## src/rtl/shift_rotate_unit_if.sv

```systemverilog
// Operand/result bus between the operand buses, the shift/rotate unit and the
// Z result register. The master drives a request (start, mode, a, amount) and
// the slave returns the registered result with busy/done status.
interface shift_rotate_unit_if #(
   parameter int WIDTH = 32
);
   localparam int AW = $clog2(WIDTH);

   logic             start;
   logic [2:0]       mode;
   logic [WIDTH-1:0] a;
   logic [AW-1:0]    amount;
   logic [WIDTH-1:0] result;
   logic             busy;
   logic             done;

   modport master (
      output start, mode, a, amount,
      input  result, busy, done
   );

   modport slave (
      input  start, mode, a, amount,
      output result, busy, done
   );
endinterface

```

## src/rtl/shift_rotate_unit.sv

```systemverilog
// Multi-cycle shift/rotate execution unit: SHR, SHRA, SHL, ROR, ROL on a
// WIDTH-bit operand. Mode codes 5-7 pass the operand through unchanged.
// The default build shifts min(STEP, remaining) positions per clock.
// Defining SHIFT_ROTATE_FAST_EN replaces that with a single-cycle barrel
// shift on the first SHIFT edge; STEP is then ignored.
module shift_rotate_unit #(
   parameter int WIDTH = 32,
   parameter int STEP  = 1
) (
   input logic                Clock,
   input logic                clear,
   shift_rotate_unit_if.slave bus
);
   localparam int AW = $clog2(WIDTH);

   typedef enum logic [1:0] {
      ST_IDLE,
      ST_SHIFT,
      ST_DONE
   } state_e;

   typedef enum logic [2:0] {
      OP_SHR  = 3'd0,
      OP_SHRA = 3'd1,
      OP_SHL  = 3'd2,
      OP_ROR  = 3'd3,
      OP_ROL  = 3'd4
   } op_e;

   state_e           state_q, state_d;
   logic [WIDTH-1:0] work_q,   work_d;
   logic [2:0]       mode_q,   mode_d;
   logic [AW-1:0]    rem_q,    rem_d;
   logic [WIDTH-1:0] result_q, result_d;

   // Shift or rotate w by s positions. s never reaches WIDTH, and a shift by
   // WIDTH yields zero, so rotating by s=0 returns w unchanged.
   function automatic logic [WIDTH-1:0] shift_by(
      input logic [WIDTH-1:0] w,
      input logic [2:0]       m,
      input logic [AW-1:0]    s
   );
      logic [WIDTH-1:0] r;
      case (m)
         OP_SHR:  r = w >> s;
         OP_SHRA: r = $unsigned($signed(w) >>> s);
         OP_SHL:  r = w << s;
         OP_ROR:  r = (w >> s) | (w << (WIDTH - int'(s)));
         OP_ROL:  r = (w << s) | (w >> (WIDTH - int'(s)));
         default: r = w;
      endcase
      return r;
   endfunction

`ifndef SHIFT_ROTATE_FAST_EN
   // STEP clamped into the shift-amount width; when STEP >= WIDTH the
   // remaining count is always smaller, so the clamped value is never used.
   localparam logic [AW-1:0] STEP_V = AW'((STEP >= WIDTH) ? WIDTH - 1 : STEP);

   logic [AW-1:0] step_amt;

   // Positions to shift this cycle: min(STEP, rem).
   always_comb begin
      step_amt = (int'(rem_q) < STEP) ? rem_q : STEP_V;
   end
`endif

   // Next-state and datapath update for the IDLE -> SHIFT -> DONE sequence.
   always_comb begin
      // NOTE: every signal gets a hold default before the case so that no path
      // leaves it unassigned, which would otherwise infer a latch.
      state_d  = state_q;
      work_d   = work_q;
      mode_d   = mode_q;
      rem_d    = rem_q;
      result_d = result_q;

      case (state_q)
         ST_IDLE: begin
            if (bus.start) begin
               work_d  = bus.a;
               mode_d  = bus.mode;
`ifdef SHIFT_ROTATE_FAST_EN
               rem_d   = bus.amount;
`else
               // Pass-through codes do no shifting, so they finish immediately.
               rem_d   = (bus.mode > 3'd4) ? '0 : bus.amount;
`endif
               state_d = ST_SHIFT;
            end
         end

         ST_SHIFT: begin
`ifdef SHIFT_ROTATE_FAST_EN
            work_d   = shift_by(work_q, mode_q, rem_q);
            rem_d    = '0;
            result_d = work_d;
            state_d  = ST_DONE;
`else
            if (rem_q != '0) begin
               work_d = shift_by(work_q, mode_q, step_amt);
               rem_d  = rem_q - step_amt;
            end else begin
               result_d = work_q;
               state_d  = ST_DONE;
            end
`endif
         end

         ST_DONE: begin
            state_d = ST_IDLE;
         end

         default: begin
            state_d = ST_IDLE;
         end
      endcase
   end

   // State and datapath registers; clear aborts any operation at once.
   always_ff @(posedge Clock or posedge clear) begin
      if (clear) begin
         state_q  <= ST_IDLE;
         work_q   <= '0;
         mode_q   <= '0;
         rem_q    <= '0;
         result_q <= '0;
      end else begin
         // NOTE: non-blocking assignments make every register take its value
         // from the pre-edge state, independent of statement order.
         state_q  <= state_d;
         work_q   <= work_d;
         mode_q   <= mode_d;
         rem_q    <= rem_d;
         result_q <= result_d;
      end
   end

   assign bus.result = result_q;
   assign bus.busy   = (state_q != ST_IDLE);
   assign bus.done   = (state_q == ST_DONE);

endmodule

```

## src/flat_wrapper.sv

```systemverilog
// flat-port wrapper written by rule: the top's interface ports become plain ports
module shift_rotate_unit_flat 
#(
   parameter int WIDTH = 32,
   parameter int STEP  = 1
)
  (Clock, clear, bus_start, bus_mode, bus_a, bus_amount, bus_result, bus_busy, bus_done);
  shift_rotate_unit_if #(.WIDTH(WIDTH)) bus_i ();
  input logic Clock;
  input logic clear;
  input wire logic [$bits(bus_i.start)-1:0] bus_start;
  input wire logic [$bits(bus_i.mode)-1:0] bus_mode;
  input wire logic [$bits(bus_i.a)-1:0] bus_a;
  input wire logic [$bits(bus_i.amount)-1:0] bus_amount;
  output wire logic [$bits(bus_i.result)-1:0] bus_result;
  output wire logic [$bits(bus_i.busy)-1:0] bus_busy;
  output wire logic [$bits(bus_i.done)-1:0] bus_done;
  assign bus_i.start = bus_start;
  assign bus_i.mode = bus_mode;
  assign bus_i.a = bus_a;
  assign bus_i.amount = bus_amount;
  assign bus_result = bus_i.result;
  assign bus_busy = bus_i.busy;
  assign bus_done = bus_i.done;
  shift_rotate_unit #(.WIDTH(WIDTH), .STEP(STEP)) u_core (.Clock(Clock), .clear(clear), .bus(bus_i));
endmodule
```

## config.mk

```make
export PLATFORM = asap7
export DESIGN_NAME = shift_rotate_unit_flat
export DESIGN_NICKNAME = d
export VERILOG_FILES = /design/src/rtl/shift_rotate_unit_if.sv /design/src/rtl/shift_rotate_unit.sv /design/src/flat_wrapper.sv
export SDC_FILE = /design/constraint.sdc
export NUM_CORES = 1
export LEC_CHECK = 0
export ABC_AREA = 1
export ABC_CLOCK_PERIOD_IN_PS = 350
export BUFFER_PORTS_ARGS = -buffer_cell BUFx2_ASAP7_75t_R
export CAP_MARGIN = 15
export CELL_PAD_IN_SITES_DETAIL_PLACEMENT = 1
export CELL_PAD_IN_SITES_GLOBAL_PLACEMENT = 1
export CORE_UTILIZATION = 48
export CORNER = BC
export CTS_CLUSTER_SIZE = 40
export DETAILED_ROUTE_END_ITERATION = 12
export GPL_TIMING_DRIVEN = 0
export PLACE_DENSITY = 0.95
export SETUP_SLACK_MARGIN = 10.0
export SYNTH_ARGS = -nofsm -noshare
export SYNTH_HDL_FRONTEND = slang
export SYNTH_SLANG_ARGS = --single-unit
```

## constraint.sdc

```tcl
# times in ps, capacitances in fF
create_clock -name Clock -period 350 [get_ports Clock]
set_input_delay 0 -clock Clock [delete_from_list [all_inputs] [get_ports Clock]]
set_output_delay 0 -clock Clock [all_outputs]
set_load 1 [all_outputs]
```

==> summary.md, run 1 <==
| Metric | Value |
|---|---|
| Critical-path top delay cell | `DFFASRHQNx1` |
| Worst slew margin | `74.21%` |
| Layout cell share with drive strength beyond 1 | `37.81%` |
| Top-count cell post-synth | `NAND2x1` |
| DRT iter0 DRCs | `103` |
| Routed via count | `5889` |
| DR pass1 iterations | `3` |
| Std-Cell Rows | `44` |
| Layout fillers | `1192` |
| CTS sink count | `74` |
| R2R setup slack | `117 ps` |
| Final clock skew | `3.377 ps` |
| Commonest cells in the netlist | `NAND2x1 (99), AOI21x1 (95), INVx1 (77)` |
| Largest cells by area after synthesis | `DFFASRHQNx1 (41%), AOI21x1 (16%), NAND2x1 (13%)` |
| Final ANT Viol Nets | `0` |
| Max Cap Viol | `0` |
| Die Width | `13.99 um` |
| CTS tree | `built` |
| CP max FO | `10` |
| H-tree lvl count | `3` |
| Final Cycle Share | `66.68%` |
| First-pass GRT wire length | `3129 um` |
| Drt drc | `0` |
| Die ar. | `195.7 um^2` |
| Post-Syn Area | `68.99 um^2` |
| Boundary Pins | `77` |
| Initial Utilization | `48.66%` |
| Routed wire length per instance | `2.099 um` |
| Worst path arrival time | `268 ps` |
| Routability-driven placement congestion ratio | `0.5253` |
| Maximum clock frequency | `4285 MHz` |
| ANT cells | `0` |
| CP Capture Type | `register` |
| Worst slew pin tran | `82.53 ps` |
| Worst min path class | `primary input to register` |
| Core Region | `141.8 um^2` |
| Slowest stage delay, CP | `60 ps` |
| Hold path depth | `5` |
| WP data required | `385 ps` |
| Worst r2r dst | `u_core.work_q[15]` |
| Total GRT Usage | `12.83%` |
| Clock latency on the worst-skew pair | `48 ps` |
| Routed Wire Length | `1967 um` |
| Hold Crit Endpoint | `u_core.mode_q[0]` |
| R2R depth | `9` |
| Synthesis Warnings | `1` |
| WP buf/inv | `4` |
| Total CTS buffers | `9` |
| DIE HEIGHT | `13.99 um` |
| RSZ-0062 raised after global routing | `no` |
| Setup bufs post-CTS | `0` |
| Post-synthesis sequential area ratio | `40.66%` |
| Synth cell types | `23` |
| Root Driver | `BUFx4` |
| Largest net degree at the start of global routing | `30` |
| Critical Path Source Type | `register` |
| Cells after Synth | `535` |
| Synth area leader | `DFFASRHQNx1` |
| Hold Startpoint | `bus_mode[0]` |
| Top delay family on crit path | `buffers and inverters` |
| Nets | `889` |
| Buffer depth of the longest clock path | `2` |
| Via density per instance | `6.285` |
| Synth Register Bits | `74` |
| Setup violators final | `0` |
| Vias in the first global route | `6035` |
| Worst path cell trace | `NAND3x1, OAI21x1, OAI21x1, BUFx6f, BUFx4f, AOI21x1, BUFx2, AOI21x1, BUFx2` |
| Grt total ovfl | `0` |
| Ys flop type | `DFFASRHQNx1` |
| CP Class | `register to register` |
| Setup TNS | `0 ps` |
| Yosys top cell area share | `40.66%` |
| Fin. Hold Viols | `0` |
| Ys async rst share | `100.0%` |
| Avg Inst Size Synth | `0.1290 um^2` |
| Max Slew Vio Count | `0` |
| Hpwl dp | `1100 um` |
| Reg clk slew, reported paths | `18 ps` |
| Clock period minus worst slack | `233.4 ps` |
| Status | `complete, no violations` |
| Synth-to-Final Area Change | `35.69%` |
| PortBufs | `76` |
| Worst R2R Start | `u_core.state_q[1]` |
[repair_timing]
action | CTS | global route
endpoints found under the hold margin | 65 | 0
hold buffers | 149 | 0
gates resized for setup | 0 | 0
[registers in the layout, summed over array words and instances, names as in the netlist]
signal             count
u_core.bus.result     32
u_core.mode_q          3
u_core.rem_q           5
u_core.state_q         2
u_core.work_q         32
[area by class of cell]
class                           instances  area [um^2]  share of cell area, %
Sequential cell                        74        28.05                  29.96
Tie cell                               74        3.237                  3.457
Timing Repair Buffer                  227        17.04                  18.21
Buffer                                 33        3.135                  3.348
Clock inverter                          1      0.07290                0.07787
Tap cell                               88        2.566                  2.741
Multi-Input combinational cell        347        34.22                  36.55
Clock buffer                           13        1.735                  1.853
Inverter                               80        3.558                  3.800
[kinds of logic after synthesis]
family                    after synthesis  share of synthesized area (%)
xor gates and xnor gates                1                         0.2325
DFF                                    74                          40.66
other                                   1                        0.06340
AOI/OAI and AO/OA                     154                          24.20
and+or+nand+nor                       192                          25.17
buffers and inverters                 113                          9.679
[through the flow]
stage	std cells	worst slack (ps)	hold WS, ps	area, um^2	utilization (%)
global placement	772	151.0	16.93	80.29	56.63
floorplan	608	165.2	2.916	72.19	-
detailed placement	774	148.2	17.43	80.95	57.10
global route	937	109.1	0.1087	93.62	66.03
CTS	937	120.9	0.07522	93.62	66.03
finish	937	116.6	1.069	93.62	66.03
[cell usage in the layout, fill, tap and decap left out]
master       netlist  layout
BUFx2             13     238
NAND2x1           99      99
AOI21x1           95      95
INVx1             77      76
DFFASRHQNx1       74      74
TIEHIx1            1      74
AO21x1            43      43
NOR2x1            41      41
AND2x2            34      34
OAI21x1           15      15
BUFx3             11      11
BUFx4              0       9
AND3x1             7       7
BUFx6f             6       6
NAND2x2            5       5
INVx2              3       4
BUFx4f             3       3
NAND3x1            2       2
BUFx12             0       2
BUFx8              0       2
BUFx16f            0       2
NOR3x1             1       1
NOR2x2             1       1
OR2x2              1       1
XOR2x2             1       1
OR3x1              1       1
OA21x2             1       1
INVx3              0       1
[routing by layer]
| layer | vias to the layer above | track usage (%) | part of all wire, % | wire length (um) |
|---|---|---|---|---|
| M5 | 0 | 3.753 | 3.3 | 65 |
| M4 | 63 | 2.492 | 7.6 | 150 |
| M7 | - | 0 | 0 | 0 |
| M6 | 0 | 0 | 0 | 0 |
| M2 | 3289 | 24.75 | 32 | 636 |
| M1 | 2205 | - | - | - |
| M3 | 332 | 30.56 | 57 | 1115 |
[worst max path at each step]
stage	start	endpoint	slack [ps]	cells past startpoint
3_5_place_dp	u_core.state_q[1]	u_core.work_q[15]	148	7
2_1_floorplan	u_core.mode_q[2]	u_core.work_q[10]	165	8
6_report	u_core.state_q[1]	u_core.work_q[15]	117	9
5_1_grt	u_core.state_q[1]	u_core.work_q[15]	109	9
4_1_cts	u_core.state_q[1]	u_core.work_q[15]	121	9
3_3_place_gp	u_core.state_q[1]	u_core.work_q[28]	151	7
[worst reg2reg max path: cells and delay by family (launching register included)]
family | cells | stage delay (ps)
buffers and inverters | 4 | 74
DFF | 1 | 60
and+or+nand+nor | 1 | 40
AOI/OAI and AO/OA | 4 | 48
Power of run 1 is not shown: default switching activity piles up to over one toggle a cycle in this logic, so the estimate is an artifact.
==> inputs of run 2 (changes only) <==
--- a/config.mk
+++ b/config.mk
@@ -5,18 +5,18 @@
 export SDC_FILE = /design/constraint.sdc
 export NUM_CORES = 1
 export LEC_CHECK = 0
-export ABC_AREA = 1
-export ABC_CLOCK_PERIOD_IN_PS = 350
+export ABC_AREA = 0
+export ABC_CLOCK_PERIOD_IN_PS = 236
 export BUFFER_PORTS_ARGS = -buffer_cell BUFx2_ASAP7_75t_R
 export CAP_MARGIN = 15
 export CELL_PAD_IN_SITES_DETAIL_PLACEMENT = 1
 export CELL_PAD_IN_SITES_GLOBAL_PLACEMENT = 1
-export CORE_UTILIZATION = 48
+export CORE_UTILIZATION = 46
 export CORNER = BC
 export CTS_CLUSTER_SIZE = 40
 export DETAILED_ROUTE_END_ITERATION = 12
 export GPL_TIMING_DRIVEN = 0
-export PLACE_DENSITY = 0.95
+export PLACE_DENSITY = 0.94
 export SETUP_SLACK_MARGIN = 10.0
 export SYNTH_ARGS = -nofsm -noshare
 export SYNTH_HDL_FRONTEND = slang
==> constraint.sdc (replaced) <==
# times in ps, capacitances in fF
create_clock -name Clock -period 236 [get_ports Clock]
set_input_delay 0 -clock Clock [delete_from_list [all_inputs] [get_ports Clock]]
set_output_delay 0 -clock Clock [all_outputs]
set_load 1 [all_outputs]
==> run 2 against run 1 <==
The flow now finishes with violations (hold timing). Via count shrank 16%. Clock-buffer cell count is 1 higher. Worst hold slack got worse by 1.2 ps. Synthesized cell count fell by 21%. Register-to-register slack lost 100 ps. Final cell count down 18%. Fmax increased by 6.2%. Flip-flop and latch count unchanged. First-iteration DRC count grew 48%. Design area fell by 14%. Critical path depth down 2.
==> summary.md, run 2 <==
| Metric | Value |
|---|---|
| Status | `finished, violations left` |
| Failing checks | `hold timing` |
| Total GRT Usage | `11.10%` |
| Sw Pwr | `1.422 mW` |
| Final clock skew | `3.453 ps` |
| Internal | `2.108 mW` |
| Clock latency on the worst-skew pair | `48 ps` |
| H-tree lvl count | `3` |
| Synth cell types | `25` |
| Routed Wire Length | `1598 um` |
| Busiest layer in global routing | `M2` |
| M4 usage | `3.002%` |
| Final Cycle Share | `93.13%` |
| Post-layout util | `63.93%` |
| Ys flop type | `DFFASRHQNx1` |
| Most common cell after layout, fill and taps aside | `BUFx2` |
| Setup TNS | `0 ps` |
| Setup violators final | `0` |
| Initial Utilization | `47.34%` |
| Max VDD drop | `10580 uV` |
| Final ANT Viol Nets | `0` |
| Ys async rst share | `100.0%` |
| Routability-driven placement congestion ratio | `0.5579` |
| Boundary Pins | `77` |
| Post-Syn Area | `59.43 um^2` |
| Via density per instance | `6.455` |
| RSZ-0062 raised after global routing | `no` |
| Pwr/cell area | `43980 mW/mm^2` |
| Fin area | `80.25 um^2` |
| Cells after Synth | `422` |
| CTS tree | `built` |
| Worst min path class | `primary input to async pin` |
| Nets | `725` |
| CP max FO | `10` |
| Synth-to-Final Area Change | `35.03%` |
| Hpwl dp | `970.8 um` |
| Worst slew pin tran | `113.9 ps` |
| Clock share of power | `10.7%` |
| Maximum clock frequency | `4550 MHz` |
| DIE HEIGHT | `13.37 um` |
| Sequential power share | `32.1%` |
| ANT cells | `0` |
| Largest cells by area after synthesis | `DFFASRHQNx1 (47%), NAND2x1 (19%), OA21x2 (12%)` |
| DRT iter0 DRCs | `152` |
| Critical Path Source Type | `register` |
| Top-count cell post-synth | `NAND2x1` |
| Largest net degree at the start of global routing | `42` |
| R2R setup slack | `16 ps` |
| Die ar. | `178.7 um^2` |
| Combinational Power Share | `57.2%` |
| Max Slew Vio Count | `0` |
| First-pass GRT wire length | `2509 um` |
| Buffer depth of the longest clock path | `2` |
| Total CTS buffers | `9` |
| Reg clk slew, reported paths | `18 ps` |
| CTS sink count | `74` |
| Pre-CTS worst setup slack | `10.26 ps` |
| CP Capture Type | `register` |
| Clock period minus worst slack | `219.8 ps` |
| Worst setup margin | `16.22 ps` |
| PortBufs | `76` |
| Most frequent cells in the layout | `BUFx2 (186), NAND2x1 (129), DFFASRHQNx1 (74), TIEHIx1 (74), OA21x2 (68)` |
| DR pass1 iterations | `4` |
| Drt drc | `0` |
| Worst slew margin | `64.40%` |
| Synthesis Warnings | `1` |
| Post-synthesis sequential area ratio | `47.20%` |
| CP Class | `register to register` |
| M3 global-route usage | `23.68%` |
| WP data required | `270 ps` |
| Routed wire length per instance | `2.078 um` |
| Commonest cells in the netlist | `NAND2x1 (129), DFFASRHQNx1 (74), OA21x2 (68)` |
| Post-route insts no fill | `769` |
| Hold_ws | `-0.1474 ps` |
| Synth area leader | `DFFASRHQNx1` |
| Die Width | `13.37 um` |
| Grt total ovfl | `0` |
| Core Region | `125.5 um^2` |
| Avg Inst Size Synth | `0.1408 um^2` |
| Layout cell share with drive strength beyond 1 | `43.67%` |
| Sw Ratio | `40.28%` |
| Fin. Hold Viols | `2` |
| Placed Instances | `654` |
| Synth Register Bits | `74` |
| Yosys top cell area share | `47.20%` |
| Root Driver | `BUFx4` |
| Worst path arrival time | `253 ps` |
| Power Total | `3.529 mW` |
| GRT M2 Usage | `24.03%` |
| Routed via count | `4964` |
| Vias in the first global route | `5010` |
| Leak pwr | `40.92 nW` |
| Max Cap Viol | `0` |
| Std-Cell Rows | `41` |
| Dpl cell area | `70.89 um^2` |
-- run 2: final cells by class --
type                            count  area (um^2)
Fill cell                         982        45.29
Sequential cell                    74        28.05
Multi-Input combinational cell    272        26.78
Timing Repair Buffer              176        13.18
Tie cell                           74        3.237
Buffer                             28        2.493
Tap cell                           82        2.391
Inverter                           47        2.070
Clock buffer                       14        1.866
Clock inverter                      2       0.1750
-- run 2: final timing paths --
kind                                   start                    end  cells after the start
setup reg to reg            u_core.mode_q[1]      u_core.work_q[15]                      7
hold / removal                         clear   u_core.bus.result[7]                      4
hold reg to reg            u_core.work_q[31]  u_core.bus.result[31]                      2
min in group Clock                 bus_a[17]      u_core.work_q[17]                      5
max in group asynchronous              clear        u_core.rem_q[0]                      5
setup / recovery            u_core.mode_q[1]      u_core.work_q[15]                      7
-- run 2: kinds of logic after synthesis --
family          share of synthesized area (%)
flops                                   47.20
xor+xnor                               0.2699
buf+inv                                 7.655
simple gates                            22.52
other cells                           0.07360
compound gates                          22.28
-- run 2: timing repair --
action	in CTS	in global routing
hold endpoints to repair	73	0
gates resized for setup	0	0
hold buffers	92	0
setup buffers	1	6
pin swaps	0	1
gates cloned	0	0
endpoints found under the setup margin	20	33
-- run 2: critical path, stage by stage, from the launching register on --
cell         delay [ps]
DFFASRHQNx1          55
XOR2x2               35
NAND2x1               9
BUFx3                22
BUFx2                33
NAND2x1              13
AO32x1               20
OA21x2               16
-- run 2: power groups by stage --
stage	Combinational, mW	Sequential [mW]	Clock [mW]
2_1_floorplan	1.58	1.11	0
3_3_place_gp	1.83	1.14	0
3_5_place_dp	1.87	1.14	0
4_1_cts	1.95	1.12	0.379
5_1_grt	2.09	1.15	0.395
6_report	2.02	1.13	0.378
-- run 2: routing by layer --
| layer | share of wire (%) | vias up | wire, um |
|---|---|---|---|
| M6 | 0 | 0 | 0 |
| M4 | 8.1 | 59 | 129 |
| M3 | 53 | 332 | 848 |
| M1 | - | 1851 | - |
| M5 | 3.4 | 0 | 54 |
| M7 | 0 | - | 0 |
| M2 | 35 | 2722 | 565 |
No activity file was read; power rests on OpenSTA's default activity.
==> inputs of run 3 (changes only) <==
--- a/config.mk
+++ b/config.mk
@@ -6,17 +6,17 @@
 export NUM_CORES = 1
 export LEC_CHECK = 0
 export ABC_AREA = 0
-export ABC_CLOCK_PERIOD_IN_PS = 236
+export ABC_CLOCK_PERIOD_IN_PS = 271
 export BUFFER_PORTS_ARGS = -buffer_cell BUFx2_ASAP7_75t_R
 export CAP_MARGIN = 15
 export CELL_PAD_IN_SITES_DETAIL_PLACEMENT = 1
 export CELL_PAD_IN_SITES_GLOBAL_PLACEMENT = 1
-export CORE_UTILIZATION = 46
+export CORE_UTILIZATION = 48
 export CORNER = BC
 export CTS_CLUSTER_SIZE = 40
 export DETAILED_ROUTE_END_ITERATION = 12
 export GPL_TIMING_DRIVEN = 0
-export PLACE_DENSITY = 0.94
+export PLACE_DENSITY = 0.95
 export SETUP_SLACK_MARGIN = 10.0
 export SYNTH_ARGS = -nofsm -noshare
 export SYNTH_HDL_FRONTEND = slang
==> constraint.sdc (replaced) <==
# times in ps, capacitances in fF
create_clock -name Clock -period 271 [get_ports Clock]
set_input_delay 0 -clock Clock [delete_from_list [all_inputs] [get_ports Clock]]
set_output_delay 0 -clock Clock [all_outputs]
set_load 1 [all_outputs]
==> run 3 against run 2 <==
The run now ends clean. Sequential power decreased by 12%. Worst hold slack better by 1.5 ps. Non-clock buffer count fell by 8.
==> summary.md, run 3 (synthesis results as in run 2) <==
| Metric | Value |
|---|---|
| PortBufs | `76` |
| Most common cell after layout, fill and taps aside | `BUFx2` |
| Routability-driven placement congestion ratio | `0.5515` |
| Largest net degree at the start of global routing | `39` |
| Worst slew margin | `58.77%` |
| Final clock skew | `3.045 ps` |
| M3 wire len | `849 um` |
| Nets | `717` |
| Max Slew Vio Count | `0` |
| Routed via count | `5037` |
| Hpwl dp | `998.4 um` |
| Clock latency on the worst-skew pair | `47 ps` |
| Pwr/cell area | `37960 mW/mm^2` |
| CTS tree | `built` |
| Maximum clock frequency | `4208 MHz` |
| Most frequent cells in the layout | `BUFx2 (186), NAND2x1 (129), DFFASRHQNx1 (74), TIEHIx1 (74), OA21x2 (68)` |
| Die ar. | `172.3 um^2` |
| Layout cell share with drive strength beyond 1 | `42.92%` |
| Via density per instance | `6.645` |
| Vias in the first global route | `5113` |
| Worst R2R Start | `u_core.state_q[0]` |
| Drt drc | `0` |
| Root Driver | `BUFx4` |
| Routed wire length per instance | `2.127 um` |
| Max Cap Viol | `0` |
| Max VDD drop | `12990 uV` |
| Hold_ws | `1.372 ps` |
| DRT iter0 DRCs | `105` |
| Final ANT Viol Nets | `0` |
| CP max FO | `10` |
| Worst slew pin tran | `131.9 ps` |
| Initial Utilization | `49.71%` |
| Hold Crit Endpoint | `u_core.work_q[14]` |
| Std-Cell Rows | `40` |
| First-pass GRT wire length | `2624 um` |
| WP data required | `305 ps` |
| Total CTS buffers | `9` |
| Worst min path class | `primary input to register` |
| Pre-CTS worst setup slack | `44.38 ps` |
| ANT cells | `0` |
| Worst path arrival time | `271 ps` |
| Fin. Hold Viols | `0` |
| DR pass1 iterations | `4` |
| Core Region | `119.6 um^2` |
| Status | `complete, no violations` |
| Critical Path Source Type | `register` |
| Setup TNS | `0 ps` |
| Grt total ovfl | `0` |
| Hold Startpoint | `bus_a[14]` |
| Final Cycle Share | `87.69%` |
| CTS sink count | `74` |
| CP Capture Type | `register` |
| Setup violators final | `0` |
| Routed Wire Length | `1612 um` |
| Leak pwr | `40.07 nW` |
| M2 wire length | `552 um` |
| Highest metal used | `M5` |
| Boundary Pins | `77` |
| Total GRT Usage | `11.63%` |
| R2R depth | `8` |
| RSZ-0062 raised after global routing | `no` |
| Synth-to-Final Area Change | `33.27%` |
| H-tree lvl count | `3` |
| Clock period minus worst slack | `237.6 ps` |
| R2R setup slack | `33 ps` |
| Power Total | `3.007 mW` |
| Reg clk slew, reported paths | `19 ps` |
| Worst r2r dst | `u_core.bus.result[22]` |
| Die Width | `13.13 um` |
| CP Class | `register to register` |
| DIE HEIGHT | `13.13 um` |
| Buffer depth of the longest clock path | `2` |
| Hold path depth | `5` |
| M4 WL | `147 um` |
| Worst setup margin | `33.35 ps` |
[run 3: stage by stage]
stage	utilization [%]	cell area, um^2	instances
floorplan	-	62.62	495
finish	66.24	79.20	758
detailed placement	59.24	70.83	652
CTS	66.24	79.20	758
global route	66.24	79.20	758
global placement	58.96	70.49	651
[run 3: final cells by class]
cell class	instances	area, um^2
Buffer	28	2.493
Clock buffer	14	1.648
Clock inverter	1	0.08748
Fill cell	976	40.36
Inverter	47	2.070
Multi-Input combinational cell	272	26.78
Sequential cell	74	28.05
Tap cell	80	2.333
Tie cell	74	3.237
Timing Repair Buffer	168	12.50
[run 3: how the worst max path moves through the flow]
stage	startpoint	to	slack, ps	cells after the start
CTS	u_core.state_q[0]	u_core.bus.result[28]	38	8
finish	u_core.state_q[0]	u_core.bus.result[22]	33	8
detailed placement	u_core.state_q[0]	u_core.bus.result[28]	44	8
global placement	u_core.state_q[0]	u_core.bus.result[23]	48	8
global route	u_core.state_q[0]	u_core.bus.result[28]	28	8
floorplan	u_core.state_q[0]	u_core.bus.result[0]	63	8
[run 3: per-layer routing]
metal	vias to the layer above	track usage (%)
M7	-	0
M3	380	25.09
M4	63	2.847
M1	1834	-
M5	0	3.425
M2	2760	25.08
M6	0	0
[run 3: what timing repair did]
action / 4_1_cts / 5_1_grt
setup buffers: 0 / 0
resized for setup: 0 / 0
hold endpoints to repair: 76 / 0
hold buffers: 91 / 0
[run 3: critical path: stages, from the launching register on]
cell         delay [ps]
DFFASRHQNx1          61
INVx1                16
AND2x2               29
NAND2x1              17
INVx1                10
BUFx2                27
BUFx3                28
NAND2x1              13
OA21x2               17
[run 3: report_power, final]
group          switching (mW)  internal, mW  total [mW]  leakage, nW
Sequential              0.237         0.756       0.993         9.00
Combinational           0.850         0.870        1.72         29.7
Clock                   0.145         0.149       0.293         1.37
